File: config.mk
export PLATFORM = ihp-sg13g2
export DESIGN_NAME = mixer_lo_ctrl
export DESIGN_NICKNAME = d
export VERILOG_FILES = /design/src/rtl/mixer_lo_ctrl.sv
export SDC_FILE = /design/constraint.sdc
export NUM_CORES = 1
export LEC_CHECK = 0
export ABC_AREA = 1
export BUFFER_PORTS_ARGS = -buffer_cell sg13g2_buf_2
export CORE_ASPECT_RATIO = 0.9
export CORE_MARGIN = 20
export CORE_UTILIZATION = 25
export CTS_BUF_LIST = sg13g2_buf_2
export DETAILED_ROUTE_END_ITERATION = 16
export GPL_ROUTABILITY_DRIVEN = 1
export PLACE_DENSITY = 0.46
export SYNTH_ARGS = -nofsm -noshare
export SYNTH_HDL_FRONTEND = slang
export SYNTH_SLANG_ARGS = --single-unit
File: constraint.sdc
create_clock -name clk -period 1.92 [get_ports clk]
set_clock_uncertainty 0.2 [all_clocks]
set_input_delay 0.096 -clock clk [delete_from_list [all_inputs] [get_ports clk]]
set_output_delay 0.096 -clock clk [all_outputs]
set_load 0.01 [all_outputs]
File: src/rtl/mixer_lo_ctrl.sv
// mixer_lo_ctrl: sequencer for the LO-code mixer datapath.
//
// Takes interpolated samples over a valid/ready stream. Each sample leaves
// through a single registered output stage together with the 2-bit LO code
// that lines up with it. The LO follows a quarter-rate pattern:
//   I: +1, 0, -1, 0
//   Q:  0, +1, 0, -1
// The pattern steps once every (rate_div + 1) accepted samples.
//
// Start/stop sequencing: when en drops, the block does not stop at once.
// It keeps emitting live codes until it emits a zero code, so a -1/+1 lobe
// is never cut short at the mixer.
//
// Code encoding on lo: 00 = 0, 01 = +1, 10 = -1. The value 11 is never
// driven.

module mixer_lo_ctrl #(
    parameter int DIV_W  = 4,
    parameter int DATA_W = 11
) (
    input  logic              clk,
    input  logic              rst,
    input  logic              en,
    input  logic              phase_sel,
    input  logic [DIV_W-1:0]  rate_div,
    input  logic              in_valid,
    output logic              in_ready,
    input  logic [DATA_W-1:0] interp_i,
    output logic              out_valid,
    input  logic              out_ready,
    output logic [DATA_W-1:0] interp_o,
    output logic [1:0]        lo,
    output logic              busy
);

    // ------------------------------------------------------------------
    // Types and constants
    // ------------------------------------------------------------------
    typedef enum logic [1:0] {
        ST_IDLE  = 2'd0,
        ST_RUN   = 2'd1,
        ST_DRAIN = 2'd2
    } state_t;

    localparam logic [1:0] LO_ZERO = 2'b00;
    localparam logic [1:0] LO_POS  = 2'b01;
    localparam logic [1:0] LO_NEG  = 2'b10;

    // LO code for a given sequence select and phase index.
    //   I (sel=0) runs +1, 0, -1, 0.
    //   Q (sel=1) is the same pattern delayed by one phase.
    function automatic logic [1:0] seq_code(input logic sel, input logic [1:0] phase);
        logic [1:0] code;
        case ({sel, phase})
            3'b0_00: code = LO_POS;
            3'b0_01: code = LO_ZERO;
            3'b0_10: code = LO_NEG;
            3'b0_11: code = LO_ZERO;
            3'b1_00: code = LO_ZERO;
            3'b1_01: code = LO_POS;
            3'b1_10: code = LO_ZERO;
            3'b1_11: code = LO_NEG;
            default: code = LO_ZERO;
        endcase
        return code;
    endfunction

    // ------------------------------------------------------------------
    // Sequencer state
    // ------------------------------------------------------------------
    state_t            state,  state_nxt;
    logic              sel_l,  sel_nxt;   // phase_sel latched at start
    logic [DIV_W-1:0]  div_l,  div_nxt;   // rate_div latched at start
    logic [1:0]        p,      p_nxt;     // LO phase index, 0..3
    logic [DIV_W-1:0]  c,      c_nxt;     // samples emitted at the current phase

    // Stream handshake and per-sample values
    logic              accept;
    logic [1:0]        code_cur;          // code for a sample accepted this cycle
    logic              div_wrap;          // this accept ends the current phase

    // The register may take a new sample when it is empty or is being
    // drained this same cycle. That keeps throughput at one sample per cycle.
    assign in_ready = !out_valid || out_ready;
    assign accept   = in_valid && in_ready;
    assign div_wrap = (c == div_l);

    // Code that goes with a sample accepted now. IDLE always emits zero, and
    // that includes the cycle in which en starts a run.
    always_comb begin
        code_cur = LO_ZERO;
        if (state != ST_IDLE) begin
            code_cur = seq_code(sel_l, p);
        end
    end

    // Next-state, latch and divider logic.
    // NOTE: every variable gets its default before the case statement. Then
    // each path through the block assigns it, and no latch can be inferred.
    always_comb begin
        state_nxt = state;
        sel_nxt   = sel_l;
        div_nxt   = div_l;
        p_nxt     = p;
        c_nxt     = c;

        case (state)
            ST_IDLE: begin
                // The phase is parked at zero while idle.
                p_nxt = 2'd0;
                c_nxt = '0;
                if (en) begin
                    state_nxt = ST_RUN;
                    sel_nxt   = phase_sel;
                    div_nxt   = rate_div;
                end
            end

            ST_RUN: begin
                if (accept) begin
                    if (div_wrap) begin
                        c_nxt = '0;
                        p_nxt = p + 2'd1;
                    end else begin
                        c_nxt = c + 1'b1;
                    end
                end
                if (!en) begin
                    state_nxt = ST_DRAIN;
                end
            end

            ST_DRAIN: begin
                if (en) begin
                    // Resume with p and c untouched so the pattern continues
                    // without a glitch. This path wins even if this accept
                    // carries a zero code.
                    state_nxt = ST_RUN;
                    if (accept) begin
                        if (div_wrap) begin
                            c_nxt = '0;
                            p_nxt = p + 2'd1;
                        end else begin
                            c_nxt = c + 1'b1;
                        end
                    end
                end else if (accept) begin
                    if (code_cur == LO_ZERO) begin
                        // The lobe is complete, so it is safe to stop here.
                        state_nxt = ST_IDLE;
                        p_nxt     = 2'd0;
                        c_nxt     = '0;
                    end else if (div_wrap) begin
                        c_nxt = '0;
                        p_nxt = p + 2'd1;
                    end else begin
                        c_nxt = c + 1'b1;
                    end
                end
                // With no accepts the block waits here indefinitely.
            end

            default: begin
                state_nxt = ST_IDLE;
                p_nxt     = 2'd0;
                c_nxt     = '0;
            end
        endcase
    end

    // State, latched configuration, phase/divider counters and busy flag.
    // NOTE: sequential state uses non-blocking assignments only. All
    // registers then update together from values sampled before the edge.
    always_ff @(posedge clk) begin
        if (rst) begin
            state <= ST_IDLE;
            sel_l <= 1'b0;
            div_l <= '0;
            p     <= 2'd0;
            c     <= '0;
            busy  <= 1'b0;
        end else begin
            state <= state_nxt;
            sel_l <= sel_nxt;
            div_l <= div_nxt;
            p     <= p_nxt;
            c     <= c_nxt;
            busy  <= (state_nxt != ST_IDLE);
        end
    end

    // Output register stage: load on accept, empty when drained with
    // nothing new arriving, otherwise hold.
    always_ff @(posedge clk) begin
        if (rst) begin
            out_valid <= 1'b0;
            interp_o  <= '0;
            lo        <= LO_ZERO;
        end else if (accept) begin
            out_valid <= 1'b1;
            interp_o  <= interp_i;
            lo        <= code_cur;
        end else if (out_ready) begin
            // No accept while out_ready=1 means in_valid was low.
            out_valid <= 1'b0;
        end
    end

endmodule

==> Implementation_results.wiki <==
{| class="wikitable"
! Metric !! Value
|-
| Status || complete, no violations
|-
| Kind of start point of the critical path || input port
|-
| Maximum number of pins on one net before global-route repair || 9
|-
| Detailed Route Iter0 Violations || 24
|-
| Vias per cell || approximately 4.9
|-
| Number of max-slew violations in the final report || 0
|-
| Highest metal layer with signal wires || Metal4
|-
| Worst Path Class, Setup || in -> reg
|-
| Clock buffer count from CTS || 5
|-
| Capture point of the critical path || interp_o[10]
|-
| Capturing point of the worst reg2reg path || interp_o[10]
|-
| Slowest stage cell, crit path || sg13g2_dlygate4sd3_1
|-
| Nature of the critical path endpoint || register
|-
| Number of tapcells || 0
|-
| Commonest cells after routing, fill and taps aside || 41 x sg13g2_buf_2, 33 x sg13g2_a21oi_1, 28 x sg13g2_o21ai_1, 28 x sg13g2_dfrbpq_1, 28 x sg13g2_tiehi
|-
| H-tree level count || 2
|-
| Number of max-fanout violations in the final report || 0
|-
| Flip-flop and latch area || ~1400 um2
|-
| Combinational power share || 14.6%
|-
| Buffer levels on the longest clock path || 2
|-
| Number of global-route vias before repair || 1482
|-
| R2r startpoint || out_valid
|-
| Horizontal die dimension || 152.1 um
|-
| Latest clock arrival within the worst-skew pair || approximately 0.21 ns
|-
| Total vias in the final route || ~1400
|-
| Metal3 WL || 2609 um
|-
| Post-route Metal2 wirelength || 3033 um
|-
| Overall die height || 140.8 um
|-
| Clock tree sinks || 28
|-
| Clock transition at the registers of the reported paths || 0.08 ns
|-
| Cell area after synthesis || 2825 um2
|-
| Aggregate global routing overflow || 0
|-
| Signal arrival time at the worst endpoint || between 1.5 and 2 ns
|-
| Main combinational cell family by area after synthesis || compound AO/OA/AOI/OAI gates
|-
| Power share of the sequential group || 70.6%
|-
| Area of all placed cells without fillers || about 3800 um2
|-
| Most common cell type on the critical path || sg13g2_dlygate4sd3_1
|-
| Clock root buffer || sg13g2_buf_2
|-
| Setup tns final || 0 ns
|-
| Setup violation total in the final timing report || 0
|-
| Sequential-to-total area share from yosys stat || roughly 50%
|-
| First element of the critical path || rst
|-
| Count of state elements after synthesis || 28
|-
| RSZ-0062 raised after global routing || false
|-
| Detailed-router iteration count before antenna repair || 4
|-
| Post-synthesis cell count || 195
|-
| Xor/xnor share of the synthesized area || 3.597%
|-
| Portion of netlist area occupied by mux cells || 0%
|-
| Avg Cell Area, Syn || 14.49 um2
|-
| Depth of the worst register-to-register path || 6
|-
| Antenna violations before repair || 0
|-
| Starting utilization of the core area || 26.73%
|-
| Power Internal || 0.9576 mW
|-
| Maximum fanout along the worst path || 8
|-
| Number of standard-cell rows in the floorplan || 25
|-
| Power density of the placed cells || 313.6 nW/um2
|-
| Area after detailed placement || 3346 um2
|-
| Routed length per placed instance || slightly below 20 um
|-
| Beginning of the worst hold path || interp_o[5]
|-
| Clk network pwr share || between 10 and 15%
|-
| Ports placed on the boundary || 37
|-
| Relative max-transition margin || 86.71%
|-
| Critical Path Max Stage Delay || between 0.3 and 0.4 ns
|-
| Post-CTS Setup Bufs || 0
|-
| Most frequent standard cell in the layout excluding fill and tap cells || sg13g2_buf_2
|-
| Total of warnings raised by yosys || 1
|-
| Final hold vios || 0
|-
| Max frequency || roughly 550 MHz
|-
| Layout overhead on the synthesized area || 33.33%
|-
| Worst Max-Slew Pin Slew || 0.3331 ns
|-
| Multi-input gate area || 1185 um2
|-
| Final-layout fill cell count || between 700 and 800
|-
| Netlist cell types || 25
|-
| Remaining routing DRC violations || 0
|-
| Simple-gate area share of the yosys netlist || about 17%
|-
| Post-route clock period utilization || 94.43%
|-
| Metal4 wire length || 45 um
|-
| Final wirelength || between 5000 and 6000 um
|-
| Flop-to-flop setup slack || roughly 0.35 ns
|-
| Max-cap violations || 0
|-
| Standby leakage power || 437.8 nW
|-
| Detailed Place HPWL || 4332 um
|-
| Fraction of the mapped netlist area in compound gates || 21.58%
|-
| Gp weighted congestion || 0.5116
|-
| Layout cell share with drive strength beyond 1 || 19.72%
|-
| P_sw || roughly 0.22 mW
|-
| Worst-case vdd ir drop || 2.743 mV
|-
| Worst Hold Slack || 0.09925 ns
|-
| Area of the core || 10570 um2
|-
| Worst hold-check path type || reg -> reg
|-
| Total Routing Usage GR || 3.744%
|-
| Endpoint required time on the critical path || 1.81 ns
|-
| CTS tree || built
|-
| Time the worst path needs with I/O delays and setup || 1.813 ns
|-
| Sw Ratio || 18.90%
|-
| Count of antenna diodes in the layout || 0
|-
| Global-route wire length before repair || roughly 9000 um
|-
| Cell breakdown of the critical path || dlygate4sd3_1 -> buf_2 -> inv_1 -> buf_1 -> o21ai_1 -> dlygate4sd3_1 -> a21oi_1 -> dlygate4sd3_1
|-
| Fraction of the core area covered by cells at the end of the flow || between 30% and 40%
|-
| Die Footprint || 21420 um2
|-
| Detail Route Antenna Nets || 0
|-
| Number of nets in the finished design || 312
|-
| Port bufs || 36
|}
[synthesized netlist by cell type]
| cell type | instances | share of area, % |
|---|---|---|
| sg13g2_nand2_2 | 3 | 1.2 |
| sg13g2_nor2b_1 | 1 | 0.32 |
| sg13g2_nand2b_1 | 3 | 0.96 |
| sg13g2_nor2_1 | 6 | 1.5 |
| sg13g2_o21ai_1 | 28 | 9.0 |
| sg13g2_and2_2 | 1 | 0.39 |
| sg13g2_inv_1 | 27 | 5.2 |
| sg13g2_nor2_2 | 3 | 1.2 |
| sg13g2_tiehi | 1 | 0.26 |
| sg13g2_xnor2_1 | 7 | 3.6 |
| sg13g2_nor3_1 | 2 | 0.64 |
| sg13g2_a21oi_1 | 33 | 11 |
| sg13g2_nor3_2 | 1 | 0.58 |
| sg13g2_nand2_1 | 27 | 6.9 |
| sg13g2_a21o_1 | 1 | 0.45 |
| sg13g2_inv_4 | 3 | 1.2 |
| sg13g2_nand3_1 | 7 | 2.2 |
| sg13g2_buf_1 | 5 | 1.3 |
| sg13g2_inv_2 | 1 | 0.26 |
| sg13g2_buf_4 | 1 | 0.51 |
| sg13g2_a21oi_2 | 3 | 1.5 |
| sg13g2_and2_1 | 1 | 0.32 |
| sg13g2_nand2b_2 | 1 | 0.51 |
| sg13g2_dfrbpq_1 | 28 | 49 |
| sg13g2_buf_8 | 1 | 0.83 |
[final cells by class]
| class | instances | share of cell area [%] |
|---|---|---|
| clock buffers | 5 | 1.204 |
| inverters | 31 | 4.961 |
| multi-input cells | 128 | 31.45 |
| flip-flops and latches | 28 | 36.42 |
| tie cells | 28 | 5.395 |
| repair buffers | 69 | 20.57 |
[power groups by stage]
stage | Clock [mW] | Combinational, mW | Sequential, mW
3_5_place_dp | 0 | 0.146 | 0.852
5_1_grt | 0.207 | 0.195 | 0.833
6_report | 0.175 | 0.173 | 0.834
2_1_floorplan | 0 | 0.0889 | 0.854
4_1_cts | 0.194 | 0.176 | 0.832
3_3_place_gp | 0 | 0.146 | 0.852
[cells by family (layout without fill, tap and decap cells)]
family / count (synthesis) / after routing
simple gates: 56 / 56
compound gates: 65 / 65
other cells: 1 / 28
xor+xnor: 7 / 7
flops: 28 / 28
buf+inv: 38 / 105
[layer usage]
layer	track usage, %	up-vias
Metal1	-	811
Metal2	8.817	598
Metal3	6.442	10
Metal4	0	0
Metal5	0	-
[critical path, delay by kind of cell]
family                 cells  cell delay (ns)
AO/OA/AOI/OAI              2             0.14
buffers and inverters      6             1.48
[through the flow]
stage / worst slack (ns) / cells / total power [mW]
after floorplan: 0.7130 / 222 / 0.9430
after global placement: 0.4980 / 261 / 0.9981
after detailed placement: 0.5135 / 261 / 0.9977
after CTS: 0.1190 / 289 / 1.202
after global routing: 0.02734 / 289 / 1.235
final: 0.1069 / 289 / 1.181
[registers in the layout, summed over array words and instances, names as in the netlist]
signal / count
out_valid: 1
sel_l: 1
p: 2
busy: 1
interp_o: 11
state: 2
lo: 2
div_l: 4
c: 4
[timing repair]
action                    CTS  global route
hold buffers               23             0
hold endpoints to repair   21             0
resized for setup           0             0
[worst min path at each step]
| stage | slack, ns | cells past startpoint | endpoint |
|---|---|---|---|
| 2_1_floorplan | -0.05 | 1 | busy |
| 3_3_place_gp | 0.05 | 2 | out_valid |
| 3_5_place_dp | 0.06 | 2 | out_valid |
| 4_1_cts | 0.09 | 4 | interp_o[8] |
| 5_1_grt | 0.11 | 7 | p[1] |
| 6_report | 0.1 | 2 | interp_o[5] |
Power figures use the tool's default switching activity.
